## src/rtl/aspida_seq_pkg.sv

```systemverilog
// ---------------------------------------------------------------------------
// aspida_seq_pkg
// Shared definitions for the phase sequencer and its delay-chain loader:
// FSM state encoding, vector/counter widths and the phase-length helper.
// No ports (package).
// ---------------------------------------------------------------------------
package aspida_seq_pkg;

    localparam int DEL_VEC_W  = 11;
    localparam int PAIR_CNT_W = 16;
    localparam int CFG_W      = 8;
    localparam int BIT_CNT_W  = $clog2(DEL_VEC_W);

    // Index of the last bit shifted out (bit 0 of the captured vector).
    localparam logic [BIT_CNT_W-1:0] SHIFT_LAST_BIT = BIT_CNT_W'(DEL_VEC_W - 1);

    typedef enum logic [2:0] {
        ST_IDLE = 3'd0,
        ST_LOAD = 3'd1,
        ST_WAIT = 3'd2,
        ST_G1   = 3'd3,
        ST_GAP  = 3'd4,
        ST_G2   = 3'd5
    } state_t;

    // A phase of length L occupies L cycles, so the down-counter is loaded
    // with L-1 and the state exits when it reaches 0. Length 0 means 1.
    function automatic logic [CFG_W-1:0] len_to_cnt(input logic [CFG_W-1:0] len);
        return (len == '0) ? '0 : len - CFG_W'(1);
    endfunction

endpackage

```

## src/rtl/aspida_del_shifter.sv

```systemverilog
// ---------------------------------------------------------------------------
// aspida_del_shifter
// Serial loader for the controller delay chain. On start it captures the
// delay-select vector and shifts it out MSB first, two clocks per bit:
// data changes while shift_clk is low and is held through shift_clk high.
// A full load takes 2*DEL_VEC_W cycles; done marks the final cycle.
//
// Ports:
//   clk, reset       - system clock, synchronous active-high reset
//   start            - one-cycle pulse, captures vector and begins a load
//   vector           - delay-select vector to shift out
//   done             - high during the last cycle of a load (combinational)
//   scan_en          - registered, high for the whole load
//   scan_in          - registered serial data, 0 when idle
//   shift_clk        - registered shift clock for the delay chain
// ---------------------------------------------------------------------------
module aspida_del_shifter
    import aspida_seq_pkg::*;
(
    input  logic                 clk,
    input  logic                 reset,
    input  logic                 start,
    input  logic [DEL_VEC_W-1:0] vector,
    output logic                 done,
    output logic                 scan_en,
    output logic                 scan_in,
    output logic                 shift_clk
);

    logic [DEL_VEC_W-1:0] shreg;
    logic [BIT_CNT_W-1:0] bit_cnt;

    assign done = scan_en & shift_clk & (bit_cnt == SHIFT_LAST_BIT);

    // NOTE: sequential state uses non-blocking assignments only, so every
    // register samples the pre-edge values of the others.
    always_ff @(posedge clk) begin
        if (reset) begin
            shreg     <= '0;
            bit_cnt   <= '0;
            scan_en   <= 1'b0;
            scan_in   <= 1'b0;
            shift_clk <= 1'b0;
        end else if (start) begin
            // MSB goes straight to scan_in; the rest waits in shreg.
            shreg     <= vector << 1;
            bit_cnt   <= '0;
            scan_en   <= 1'b1;
            scan_in   <= vector[DEL_VEC_W-1];
            shift_clk <= 1'b0;
        end else if (scan_en) begin
            if (!shift_clk) begin
                shift_clk <= 1'b1;
            end else if (bit_cnt == SHIFT_LAST_BIT) begin
                scan_en   <= 1'b0;
                scan_in   <= 1'b0;
                shift_clk <= 1'b0;
                bit_cnt   <= '0;
            end else begin
                shift_clk <= 1'b0;
                scan_in   <= shreg[DEL_VEC_W-1];
                shreg     <= shreg << 1;
                bit_cnt   <= bit_cnt + 1'b1;
            end
        end
    end

endmodule

```

## src/rtl/aspida_phase_seq.sv

```systemverilog
// ---------------------------------------------------------------------------
// aspida_phase_seq
// Two-phase pulse sequencer. While run is high (and halt low) it issues
// back-to-back pairs: WAIT (cfg_idle), G1 pulse (cfg_g1), GAP (cfg_gap),
// G2 pulse (cfg_g2). A started pulse always completes; only WAIT can be
// aborted. In IDLE a del_load pulse serially loads del_vector into the
// controller delay chain through aspida_del_shifter.
//
// Optional feature (macro ASPIDA_PHASE_SEQ_STEP_EN): adds input step; a step
// pulse in IDLE runs exactly one pair and returns to IDLE regardless of run.
//
// Ports:
//   clk, reset                     - clock, synchronous active-high reset
//   run, halt                      - level controls for pair issue
//   cfg_idle/g1/gap/g2 [7:0]       - phase lengths in cycles (0 acts as 1)
//   del_vector [10:0], del_load    - delay-chain vector and load request
//   step (optional)                - single-pair request
//   global_g1, global_g2           - registered non-overlapping pulses
//   del_scan_en/scan_in/shift_clk  - registered serial load interface
//   busy                           - registered, high outside IDLE
//   pair_cnt [15:0]                - registered count of completed pairs
// ---------------------------------------------------------------------------
module aspida_phase_seq
    import aspida_seq_pkg::*;
(
    input  logic                  clk,
    input  logic                  reset,
    input  logic                  run,
    input  logic                  halt,
    input  logic [CFG_W-1:0]      cfg_idle,
    input  logic [CFG_W-1:0]      cfg_g1,
    input  logic [CFG_W-1:0]      cfg_gap,
    input  logic [CFG_W-1:0]      cfg_g2,
    input  logic [DEL_VEC_W-1:0]  del_vector,
    input  logic                  del_load,
`ifdef ASPIDA_PHASE_SEQ_STEP_EN
    input  logic                  step,
`endif
    output logic                  global_g1,
    output logic                  global_g2,
    output logic                  del_scan_en,
    output logic                  del_scan_in,
    output logic                  del_shift_clk,
    output logic                  busy,
    output logic [PAIR_CNT_W-1:0] pair_cnt
);

    state_t           state, next_state;
    logic [CFG_W-1:0] cnt, entry_cnt;
    logic [CFG_W-1:0] len_g1, len_gap, len_g2;
    logic             go, abort, shift_start, shift_done, pair_done;
    logic             step_req, step_mode;

    assign go = run & ~halt;

`ifdef ASPIDA_PHASE_SEQ_STEP_EN
    logic step_mode_q;
    assign step_req  = step;
    assign step_mode = step_mode_q;

    always_ff @(posedge clk) begin
        if (reset) begin
            step_mode_q <= 1'b0;
        end else if (state == ST_IDLE && next_state == ST_WAIT) begin
            step_mode_q <= step_req;
        end else if (next_state == ST_IDLE) begin
            step_mode_q <= 1'b0;
        end
    end
`else
    assign step_req  = 1'b0;
    assign step_mode = 1'b0;
`endif

    // A stepped pair ignores run but still honours halt while in WAIT.
    assign abort = step_mode ? halt : ~go;

    // NOTE: every variable driven here gets a default first, so no path
    // through the case can leave one unassigned and infer a latch.
    always_comb begin
        next_state  = state;
        shift_start = 1'b0;
        pair_done   = 1'b0;
        unique case (state)
            ST_IDLE: begin
                if (del_load) begin
                    next_state  = ST_LOAD;
                    shift_start = 1'b1;
                end else if (go || step_req) begin
                    next_state = ST_WAIT;
                end
            end
            ST_LOAD: if (shift_done) next_state = ST_IDLE;
            ST_WAIT: begin
                if (abort)           next_state = ST_IDLE;
                else if (cnt == '0)  next_state = ST_G1;
            end
            ST_G1:   if (cnt == '0) next_state = ST_GAP;
            ST_GAP:  if (cnt == '0) next_state = ST_G2;
            ST_G2: begin
                if (cnt == '0) begin
                    pair_done  = 1'b1;
                    next_state = (go && !step_mode) ? ST_WAIT : ST_IDLE;
                end
            end
            default: next_state = ST_IDLE;
        endcase
    end

    // Counter value for the state being entered. WAIT reads cfg_idle live
    // (it is sampled on this very edge); later phases use the shadow copies.
    always_comb begin
        entry_cnt = '0;
        case (next_state)
            ST_WAIT: entry_cnt = len_to_cnt(cfg_idle);
            ST_G1:   entry_cnt = len_to_cnt(len_g1);
            ST_GAP:  entry_cnt = len_to_cnt(len_gap);
            ST_G2:   entry_cnt = len_to_cnt(len_g2);
            default: entry_cnt = '0;
        endcase
    end

    always_ff @(posedge clk) begin
        if (reset) begin
            state     <= ST_IDLE;
            cnt       <= '0;
            len_g1    <= '0;
            len_gap   <= '0;
            len_g2    <= '0;
            pair_cnt  <= '0;
            global_g1 <= 1'b0;
            global_g2 <= 1'b0;
            busy      <= 1'b0;
        end else begin
            state <= next_state;

            // No state re-enters itself, so a state change marks an entry.
            if (next_state != state) begin
                cnt <= entry_cnt;
            end else if (cnt != '0) begin
                cnt <= cnt - CFG_W'(1);
            end

            // Freeze the pair's lengths at WAIT entry so mid-pair cfg edits
            // only take effect on the following pair.
            if (next_state == ST_WAIT && state != ST_WAIT) begin
                len_g1  <= cfg_g1;
                len_gap <= cfg_gap;
                len_g2  <= cfg_g2;
            end

            if (pair_done) begin
                pair_cnt <= pair_cnt + 1'b1;
            end

            // Outputs are decoded from next_state so they line up with the
            // registered state yet come straight from flops.
            global_g1 <= (next_state == ST_G1);
            global_g2 <= (next_state == ST_G2);
            busy      <= (next_state != ST_IDLE);
        end
    end

    aspida_del_shifter u_shifter (
        .clk       (clk),
        .reset     (reset),
        .start     (shift_start),
        .vector    (del_vector),
        .done      (shift_done),
        .scan_en   (del_scan_en),
        .scan_in   (del_scan_in),
        .shift_clk (del_shift_clk)
    );

endmodule

```

## config.mk

```make
export PLATFORM = ihp-sg13g2
export DESIGN_NAME = aspida_phase_seq
export DESIGN_NICKNAME = d
export VERILOG_FILES = /design/src/rtl/aspida_seq_pkg.sv /design/src/rtl/aspida_del_shifter.sv /design/src/rtl/aspida_phase_seq.sv
export SDC_FILE = /design/constraint.sdc
export NUM_CORES = 1
export LEC_CHECK = 0
export CAP_MARGIN = 20
export CORE_ASPECT_RATIO = 1.5
export CORE_MARGIN = 25
export CORE_UTILIZATION = 40
export DETAILED_ROUTE_END_ITERATION = 10
export DONT_BUFFER_PORTS = 1
export PLACE_DENSITY = 0.64
export SYNTH_ARGS = -nofsm -noshare
export SYNTH_HDL_FRONTEND = slang
export SYNTH_SLANG_ARGS = --single-unit
```

## constraint.sdc

```tcl
create_clock -name clk -period 1.5 [get_ports clk]
set_input_delay 0.075 -clock clk [delete_from_list [all_inputs] [get_ports clk]]
set_output_delay 0.075 -clock clk [all_outputs]
set_load 0.01 [all_outputs]
```

* Word-level counts from Yosys, hierarchy flattened *
Cells that the tools add are included.

word-level totals
  register bits after elaboration = 71
  input port bits = 48
  output and inout port bits = 22
  word-level logic and storage cells = 89

operators by class
  add/sub/neg operators = 7
  equality and inequality tests = 13
  mux-type cells = 35
  bitwise logic cells = 4
  reductions and logical operators = 16

operators with widths
  kind                                                   count
  2-to-1 mux 8 bit                                       6
  2-to-1 mux 11 bit                                      4
  zero test 8 bit                                        5
  subtractor 8 x 1 -> 8 bit, second input constant       5
  one-hot mux 8 bit (4 select lines)                     1
  2-to-1 mux 3 bit                                       8
  one-hot mux 3 bit (6 select lines)                     1
  adder 16 x 1 -> 16 bit, second input constant          1
  2-to-1 mux 1 bit                                       13
  equality test 3 x 2 -> 1 bit, second input constant    4
  equality test 3 bit, second input constant             4
  nonzero test 8 bit                                     1
  nonzero test 2 bit                                     3
  adder 4 x 1 -> 4 bit, second input constant            1
  equality test 4 bit, second input constant             1
  2-to-1 mux 4 bit                                       1
  AND reduction 2 bit                                    2
  bitwise AND 1 bit                                      3
  equality test 3 x 1 -> 1 bit, second input constant    1
  zero test 3 bit                                        1
  inequality test 3 x 2 -> 1 bit, second input constant  1
  inequality test 3 bit                                  1
  AND reduction 3 bit                                    1
  nonzero test 3 bit                                     1
  5 further kinds                                        5

* Logic depth before layout (Yosys ltp) *
Gate-level depths: netlist of the first run.

  depth in word-level cells = 8
  depth in mapped cells = 10
  gate-level depth less buffers = 6

* Cells and area by module *
Synthesis of the first run repeated with hierarchy kept, for this count alone.

unflattened totals
  cell total of the unflattened synthesis = 487
  area, all modules = 7534.9 um^2

by module, submodules not included
  module              instances  cells an instance  area each (um^2)  seq. area each (um^2)
  aspida_phase_seq    1          393                5954.6            2645.4
  aspida_del_shifter  1          94                 1580.3            832.8

* Worst setup path before layout of the first run *
OpenSTA, ideal clock, no wires.

  path type = flip-flop to flip-flop
  start = reg cnt[0]
  end = reg cnt[7]
  setup time = 0.120 ns
  data arrival time = 1.354 ns
  required time = 1.380 ns
  slack = 0.026 ns
  stages on the path, launching flop included = 11
  path buffers = 4
  clock period less this slack = 1.474 ns
  path through = dfrbpq_1 > nor4_2 > buf_8 > nand4_1 > a21oi_2 > buf_8 > a221oi_1 > buf_4 > buf_8 > nor4_2 > nor2b_1

between the ends
  word-level cells in the longest chain between the ends = 7

ends and longest elaborated chain
  item                                                                 line                     source
  start, declared                                                      aspida_phase_seq.sv:49   logic [CFG_W-1:0] cnt, entry_cnt;
  start signal, assigned                                               aspida_phase_seq.sv:139  cnt <= entry_cnt;
  start signal, assigned                                               aspida_phase_seq.sv:141  cnt <= cnt - CFG_W'(1);
  zero test 8 bit                                                      -
  2-to-1 mux 3 bit                                                     aspida_phase_seq.sv:96   else if (cnt == '0) next_state = ST_G1;
  2-to-1 mux 3 bit                                                     aspida_phase_seq.sv:95   if (abort) next_state = ST_IDLE;
  one-hot mux 3 bit (6 select lines)                                   aspida_phase_seq.sv:84   unique case (state)
  equality test 3 bit or equality test 3 x 2 -> 1 bit (tied branches)  aspida_phase_seq.sv:114  case (next_state)
  one-hot mux 8 bit (4 select lines)                                   aspida_phase_seq.sv:114
  2-to-1 mux 8 bit                                                     aspida_phase_seq.sv:138  if (next_state != state) begin

Several ways; a longest one is shown, not always the timed one. The select of a mux whose other input is x is not followed.
A chain may end at the register's enable or synchronous reset.

* Worst setup path after layout of the first run *
  start = reg cnt[7]
  end = reg cnt[6]

The elaborated chain is that of the path after synthesis.

==> results.yml, run 1 <==
critical_path:
  crit_fanout: 6
  end_kind: "register"
  reg2reg_depth: 8
  cpMostUsedCell: "a221oi_1"
  path_buf_inv: 2
  path_cells: "nor4_2 > buf_4 > and4_1 > a221oi_1 > buf_1 > nor2_2 > nand3_1 > a221oi_1"
  required_ps: 1650
  crit_family: "simple AND/OR/NAND/NOR gates"
  critPathLaunchType: "register"
  cpPeakStageDelay_ps: 190
  slowest_stage: "dfrbpq_1"
  worst-setup-path-type: "register to register"
  cp.depth: 8
  arrival_ps: 1650
yosys:
  synthTopCellsByArea: "dfrbpq_1, nand2_1, a221oi_1"
  syn_area_per_cell_um2: 15.3
  yosys.cell_types.count: 33
  yosys_most_used_dff: "dfrbpq_1"
  yosys.area.top_type_share: 0.447
  synth_area_um2: 7780
  yosysWarningCount: 1
  ys_seq_area_frac: 0.447
  synth_top_area_cell: "dfrbpq_1"
  ys_ff_latch: 71
  syn_inst: 509
  post-synth-top-count-cell: "dfrbpq_1"
  synth_commonest_cells: "dfrbpq_1, nand2_1, a21oi_1"
cts:
  cts_tree: "done"
  clock-sinks: 71
  clkTransAtPathRegs_ps: 30
  htreeDepth: 4
  cts-root-buf: "buf_8"
  clk_latency_ps: 310
  cts_buffers: 17
  clk_path_buf_depth: 2
sta:
  max_slew.worst_pin.slew_ps: 314
  setup_slack_ps: 4.91
  timing.final.crit_period_ps: 1500
  rsz0062_at_grt: "true"
  fin_setup_tns_ps: 0
  setup_viol: 0
  drv_fanout: 2
  fmax_mhz: 669
  finalClockSkew_ps: 27.1
  hold_viol: 0
  drv_slew: 0
  slew_headroom: 0.875
  period_share: 0.997
global_route:
  gr-usage-all-layers: 0.0615
  grt_pass1_wl_mm: 24.9
  grt-ovfl-total: 0
  grt_pass1_vias: 3754
  grt_max_degree: 72
  antenna_found_initial: 0
detailed_routing:
  drtPass1Iterations: 4
  drc_errors: 0
  finalWirelength_mm: 16.8
  wl_metal3_mm: 6.23
  vias: 4016
  viasPerCell: 5.78
  wl_per_cell_um: 24.2
  drt_iter0_drc: 238
  dr_wl_metal4_um: 523
  ant_nets: 0
  wirelength_metal2_mm: 10.0
place:
  gp_congestion: 0.513
  postPlaceCellArea_um2: 8410
  place.port_buffers: 0
  pre_cts_ws_ps: -61.6
  dp_hpwl_mm: 12.5
pwr:
  p_leak_nw: 589
  powerDensity_nw_per_um2: 554
  p_total_mw: 5.87
  peakVddDrop_mv: 32.7
floorplan:
  pin_count: 70
  die_y_um: 221
  die_area_um2: 36200
  nWellTaps: 0
  core_area_um2: 18800
  fp.dieW_um: 164
  start_util: 0.413
  fp-row-count: 44
final_layout:
  final_area_um2: 10600
  final_layout_size_suffix_gt1_frac: 0.138
  multiInputGateArea_um2: 3980
  fillers: 1015
  syn2layout_area_growth_pct: 36.1
  n_antenna_cell: 0
  fin_nets: 736
  finish.utilization: 0.562
  regArea_um2: 3490
hold_path:
  holdPathStages: 4
  hold_class: "input port to register"
status:
  violations: "fanout limit"
  outcome: "finished with violations"
run:
  max_cap_viol_count: 0
## worst paths after layout
| kind | to | start | slack (ps) |
|---|---|---|---|
| min reg2reg | len_g1[3] | len_g1[3] | 320 |
| min | cnt[5] | cfg_idle[4] | 70 |
| max reg2reg | cnt[6] | cnt[7] | 5 |
| max | cnt[6] | cnt[7] | 5 |
## state kept, by name, summed over array words and instances (netlist names)
register / flops
busy: 1
cnt: 8
global_g1: 1
global_g2: 1
len_g1: 8
len_g2: 8
len_gap: 8
pair_cnt: 16
state: 3
u_shifter.bit_cnt: 4
u_shifter.scan_en: 1
u_shifter.scan_in: 1
u_shifter.shift_clk: 1
u_shifter.shreg: 10
## area by class of cell
cell class,instances,area share
clock buffer,17,0.0707
timing repair buffer,133,0.164
inverter,14,0.00719
clock inverter,9,0.00462
sequential,71,0.329
multi-input combinational,380,0.375
tie,71,0.0486
## metrics by stage
step / hold WS (ps) / std cells
floorplan: 181 / 579
global placement: 171 / 598
detailed placement: 171 / 598
CTS: -146 / 646
global route: 19.0 / 695
finish: 66.0 / 695
## report_power, final
part	switching (mW)	total [mW]	internal (mW)
combinational	0.435	0.854	0.418
sequential	0.0458	2.75	2.70
clock	0.651	2.26	1.61
## metal layers
layer   vias up  GRT usage  share of wire
Metal5        -          0              0
Metal2     1801      0.170           0.60
Metal1     2137          -              -
Metal3       78     0.0834           0.37
Metal4        0    0.00200          0.031
## cells in the final DEF, fill, tap and decap left out, types with 8 or more instances in the layout
cell           instances
nor2_1                43
dfrbpq_1              67
buf_16                20
nor3_1                28
nand3_1               20
o21ai_1               14
dlygate4sd3_1         52
a21oi_2               17
nand2_2               18
nor2b_1               26
inv_1                 23
xnor2_1               12
a21oi_1               32
xor2_1                17
tiehi                 71
a221oi_1              32
nand4_1                8
nand2_1               47
nand2b_1               8
buf_1                 54
buf_2                 13
## logic make-up after synthesis
group	Yosys count	synth area share
AO/OA/AOI/OAI	108	0.154
XOR/XNOR	29	0.0541
flip-flops	71	0.447
other	1	0.000933
buffers and inverters	57	0.0630
multiplexers	3	0.00699
AND/OR/NAND/NOR	240	0.274
## tightest hold or removal path, delay by kind of cell
kind,cells,cell delay [ps]
XOR/XNOR,1,60
AND/OR/NAND/NOR,2,130
AO/OA/AOI/OAI,1,60
## timing repair
action,CTS,global route
pin swaps,3,48
hold endpoints to repair,71,63
setup buffers,3,16
gates resized for setup,1,66
hold buffers,19,34
endpoints found under the setup margin,24,44
Power figures use the tool's default switching activity.
==> run 2, diff against run 1 <==
--- a/config.mk
+++ b/config.mk
@@ -9,6 +9,7 @@
 export CORE_ASPECT_RATIO = 1.5
 export CORE_MARGIN = 25
 export CORE_UTILIZATION = 40
+export CTS_BUF_LIST = sg13g2_buf_8
 export DETAILED_ROUTE_END_ITERATION = 10
 export DONT_BUFFER_PORTS = 1
 export PLACE_DENSITY = 0.64
==> run 2 against run 1 <==
  * The run still ends with fanout limit unresolved
  * Sequential share of layout area increased by 2.3 points
  * Sequential cell count stayed put
  * Routed wire length fell by 1.8%
  * Worst hold slack got worse by 28 ps
  * Cell area decreased by 6.5%
  * Setup slack improved by 2.2 ps
  * Non-clock buffer count decreased by 11
  * Count of clock-buffer cells in the layout is the same
  * Utilization fell by 3.7 points
  * Fmax is 0.15% higher
  * Critical path depth unchanged
  * First-iteration DRC count is 3.8% lower
==> results.yml, run 2 (same netlist as run 1, synthesis figures left out) <==
critical_path:
  end_kind: "register"
  crit_path_start: "cnt[7]"
  arrival_ps: 1570
  crit_fanout: 6
  rrSetupSlack_ps: 7
  required_ps: 1580
  worst-setup-path-type: "register to register"
  critPathLaunchType: "register"
  timing.rr.start: "cnt[7]"
cts:
  clk_latency_ps: 230
  cts_tree: "done"
  cts-root-buf: "buf_8"
  htreeDepth: 4
  cts_buffers: 17
  clkTransAtPathRegs_ps: 30
  clk_path_buf_depth: 2
  clock-sinks: 71
detailed_routing:
  finalWirelength_mm: 16.5
  dr_wl_metal4_um: 465
  vias: 3961
  wl_per_cell_um: 24.1
  drtPass1Iterations: 4
  drc_errors: 0
  wirelength_metal2_mm: 9.89
  ant_nets: 0
  wl_metal3_mm: 6.13
  viasPerCell: 5.79
  drt_iter0_drc: 229
final_layout:
  largest_reg_flops: 16
  n_antenna_cell: 0
  final_cell_mix: "tiehi, dfrbpq_1, nand2_1, buf_1, dlygate4sd3_1"
  final_layout_size_suffix_gt1_frac: 0.0980
  final_common_cell: "tiehi"
  syn2layout_area_growth_pct: 27.3
  finish.utilization: 0.526
  fin_nets: 725
  final_area_um2: 9900
  fillers: 1082
  top_register: "pair_cnt"
  reg_top3: "pair_cnt (16), u_shifter.shreg (10)"
place:
  postPlaceCellArea_um2: 8410
  place.port_buffers: 0
  gp_congestion: 0.513
  dp_hpwl_mm: 12.5
sta:
  rsz0062_at_grt: "true"
  setup_viol: 0
  drv_slew: 0
  timing.final.crit_period_ps: 1490
  max_slew.worst_pin.slew_ps: 301
  finalClockSkew_ps: 5.77
  period_share: 0.995
  hold_viol: 0
  drv_fanout: 2
  slew_headroom: 0.880
  fmax_mhz: 670
global_route:
  antenna_found_initial: 0
  grt_pass1_wl_mm: 24.9
  gr-usage-all-layers: 0.0615
  grt_pass1_vias: 3749
  grt-ovfl-total: 0
  grt_max_degree: 72
pwr:
  peakVddDrop_mv: 5.35
  powerDensity_nw_per_um2: 495
  p_leak_nw: 613
floorplan:
  pin_count: 70
  start_util: 0.413
  nWellTaps: 0
  die_y_um: 221
  die_area_um2: 36200
  fp.dieW_um: 164
  fp-row-count: 44
  core_area_um2: 18800
hold_path:
  hold_class: "input port to register"
  worstHoldStart: "reset"
run:
  max_cap_viol_count: 0
status:
  violations: "fanout limit"
  outcome: "finished with violations"
run 2: changes by cell type in the layout (fill, tap and decap cells not counted), sizes merged:
cell and change:
dlygate4sd3 -7, buf -4
run 2: cell type report:
cell class	count	area (µm²)	area share
multi-input combinational	380	3860	0.389
sequential	71	3480	0.352
timing repair buffer	122	1520	0.154
clock inverter	9	49.0	0.00495
tie	71	515	0.0520
clock buffer	17	401	0.0405
inverter	14	76.2	0.00770
run 2: worst max-delay path, cell delays in order (launching register included):
cell	delay (ps)
dfrbpq_1	190
nor4_2	140
buf_2	140
and4_1	190
a221oi_1	120
buf_2	120
nor2_2	130
nand3_1	140
a221oi_1	180
run 2: per-layer routing:
metal / vias up / track usage / share of wire
Metal1: 2116 / - / -
Metal2: 1763 / 0.170 / 0.60
Metal3: 82 / 0.0833 / 0.37
Metal4: 0 / 0.00250 / 0.028
Metal5: - / 0 / 0
run 2: power by group:
part	switching, mW	total, mW	internal [mW]
combinational	0.410	0.785	0.375
clock	0.528	1.37	0.841
sequential	0.0460	2.75	2.70
total	0.983	4.90	3.92
run 2: path summary, 6_finish.rpt:
| kind | depth (start not counted) | end |
|---|---|---|
| min reg2reg | 2 | len_g2[7] |
| max reg2reg | 8 | cnt[6] |
| min | 2 | len_gap[4] |
| max | 8 | cnt[6] |
run 2: stage by stage:
| step | worst slack (ps) | hold WS (ps) | power, mW | cells | setup TNS [ps] |
|---|---|---|---|---|---|
| after floorplan | 26.3 | 181 | 3.26 | 579 | 0 |
| final | 7.10 | 37.7 | 4.90 | 684 | 0 |
| after CTS | 3.21 | -70.0 | 4.81 | 647 | 0 |
| after global placement | -17.2 | 171 | 3.36 | 598 | -33.1 |
| after global routing | -90.7 | 19.3 | 5.12 | 684 | -748 |
| after detailed placement | -61.6 | 171 | 3.38 | 598 | -334 |
run 2: timing repair:
| item | 4_1_cts | 5_1_grt |
|---|---|---|
| hold buffers | 20 | 26 |
| pin swaps | 3 | 25 |
| setup endpoints to repair | 22 | 33 |
| setup buffers | 3 | 11 |
| gates resized for setup | 2 | 32 |
| endpoints found under the hold margin | 69 | 61 |
==> run 3, diff against run 2 <==
--- a/config.mk
+++ b/config.mk
@@ -6,13 +6,14 @@
 export NUM_CORES = 1
 export LEC_CHECK = 0
 export CAP_MARGIN = 20
-export CORE_ASPECT_RATIO = 1.5
+export CORE_ASPECT_RATIO = 2
 export CORE_MARGIN = 25
-export CORE_UTILIZATION = 40
+export CORE_UTILIZATION = 35
 export CTS_BUF_LIST = sg13g2_buf_8
 export DETAILED_ROUTE_END_ITERATION = 10
 export DONT_BUFFER_PORTS = 1
-export PLACE_DENSITY = 0.64
+export PLACE_DENSITY = 0.58
 export SYNTH_ARGS = -nofsm -noshare
 export SYNTH_HDL_FRONTEND = slang
 export SYNTH_SLANG_ARGS = --single-unit
+export TNS_END_PERCENT = 5
==> run 3 against run 2 <==
  * The flow finishes with violations (hold timing, fanout limit, setup timing)
  * Sequential cell count unchanged
  * Combinational power decreased by 4.1%
  * Worst hold slack got worse by 120 ps
  * Via count increased by 0.66%
  * Utilization decreased by 8.5 points
  * Setup slack got worse by 11 ps
  * Largest cell class unchanged
  * Largest power group unchanged
==> results.yml, run 3 (same netlist as run 1, synthesis figures left out) <==
status:
  outcome: "finished with violations"
  violations: "hold timing, fanout limit, setup timing"
final_layout:
  top_register: "pair_cnt"
  largest_reg_flops: 16
  final_cell_mix: "dfrbpq_1, tiehi, nand2_1, buf_1, a21oi_1"
  syn2layout_area_growth_pct: 23.3
  n_antenna_cell: 0
  reg_top3: "pair_cnt (16), u_shifter.shreg (10)"
  instances_no_fill: 673
  fillers: 1352
  final_layout_size_suffix_gt1_frac: 0.0728
  fin_nets: 714
  finish.utilization: 0.441
cts:
  cts_buffers: 17
  htreeDepth: 4
  clkTransAtPathRegs_ps: 30
  clk_path_buf_depth: 2
  cts_tree: "done"
  cts-root-buf: "buf_8"
  clk_latency_ps: 230
  clock-sinks: 71
critical_path:
  reg2reg_depth: 11
  timing.rr.start: "cnt[0]"
  crit_path_start: "cnt[0]"
  end_kind: "register"
  endpoint: "cnt[2]"
  crit_fanout: 7
  r2r_end: "cnt[2]"
  rrSetupSlack_ps: -4
  critPathLaunchType: "register"
  worst-setup-path-type: "register to register"
  arrival_ps: 1610
  required_ps: 1600
global_route:
  grt_max_degree: 72
  grt_pass1_vias: 3874
  antenna_found_initial: 0
  grt-ovfl-total: 0
  grt_pass1_wl_mm: 26.1
  gr-usage-all-layers: 0.0581
pwr:
  peakVddDrop_mv: 5.88
  p_total_mw: 4.88
  p_leak_nw: 799
  powerDensity_nw_per_um2: 508
floorplan:
  fp.dieW_um: 155
  fp-row-count: 55
  die_y_um: 261
  nWellTaps: 0
  pin_count: 70
  core_area_um2: 21800
  die_area_um2: 40500
  start_util: 0.358
place:
  dp_hpwl_mm: 13.2
  dp_cells: 599
  place.port_buffers: 0
  gp_congestion: 0.510
  pre_cts_ws_ps: -74.9
sta:
  hold_viol: 23
  timing.final.crit_period_ps: 1500
  fmax_mhz: 665
  slew_headroom: 0.812
  whs_ps: -77.7
  setup_viol: 2
  max_slew.worst_pin.slew_ps: 473
  rsz0062_at_grt: "true"
  drv_fanout: 4
  period_share: 1.00
  drv_slew: 0
  finalClockSkew_ps: 4.99
  setup_slack_ps: -4.36
detailed_routing:
  drt_iter0_drc: 214
  drtPass1Iterations: 4
  wl_per_cell_um: 25.6
  viasPerCell: 5.92
  vias: 3987
  finalWirelength_mm: 17.2
  drc_errors: 0
  ant_nets: 0
run:
  max_cap_viol_count: 0
hold_path:
  hold_class: "input port to register"
==> run 3: how the worst min path moves through the flow <==
stage / startpoint / to / slack, ps / cells past startpoint
after floorplan: del_vector[0] / u_shifter.shreg[1] / 180 / 2
after global placement: reset / pair_cnt[8] / 170 / 1
after detailed placement: reset / pair_cnt[8] / 170 / 1
after CTS: reset / pair_cnt[8] / -100 / 1
after global routing: reset / state[0] / -30 / 1
final: reset / cnt[5] / -80 / 1
==> run 3: power by group <==
| part | switching, mW | internal, mW | total (mW) |
|---|---|---|---|
| sequential | 0.0440 | 2.70 | 2.74 |
| clock | 0.541 | 0.841 | 1.38 |
| combinational | 0.411 | 0.342 | 0.753 |
==> run 3: worst max-delay path, cell delays in order (launching register included) <==
cell,delay [ps]
dfrbpq_1,180
nor4_2,170
buf_8,120
nand4_1,140
buf_2,160
a21oi_2,80
a221oi_1,50
buf_2,110
buf_2,100
buf_1,80
a21o_1,110
a21oi_1,60
==> run 3: layout make-up <==
| class | count | area [µm²] | share of cell area |
|---|---|---|---|
| multi-input cells | 380 | 3830 | 0.399 |
| flip-flops and latches | 71 | 3480 | 0.363 |
| repair buffers | 111 | 1240 | 0.130 |
| tie cells | 71 | 515 | 0.0537 |
| clock buffers | 17 | 401 | 0.0418 |
| inverters | 14 | 76.2 | 0.00794 |
| clock inverters | 9 | 49.0 | 0.00511 |
==> run 3: timing repair <==
action | 4_1_cts | 5_1_grt
endpoints found under the setup margin | 13 | 27
resized for setup | 0 | 13
setup buffers | 2 | 5
pin swaps | 2 | 14
hold endpoints to repair | 68 | 25
hold buffers | 32 | 9
==> run 3: metal layers <==
metal	vias to the layer above	share of wire	routed length, µm	global-route usage
Metal2	1792	0.60	10400	0.168
Metal3	105	0.36	6130	0.0746
Metal1	2090	-	-	-
Metal5	-	0	0	0
Metal4	0	0.044	750	0
==> run 3: per-stage QoR <==
step / instance area, µm² / TNS (ps) / hold WS [ps]
after detailed placement: 8380 / -244 / 168
final: 9590 / -8.05 / -77.7
after CTS: 9370 / 0 / -95.1
after global routing: 9590 / -1530 / -27.4
after global placement: 8380 / -41.8 / 167
after floorplan: 8290 / 0 / 181
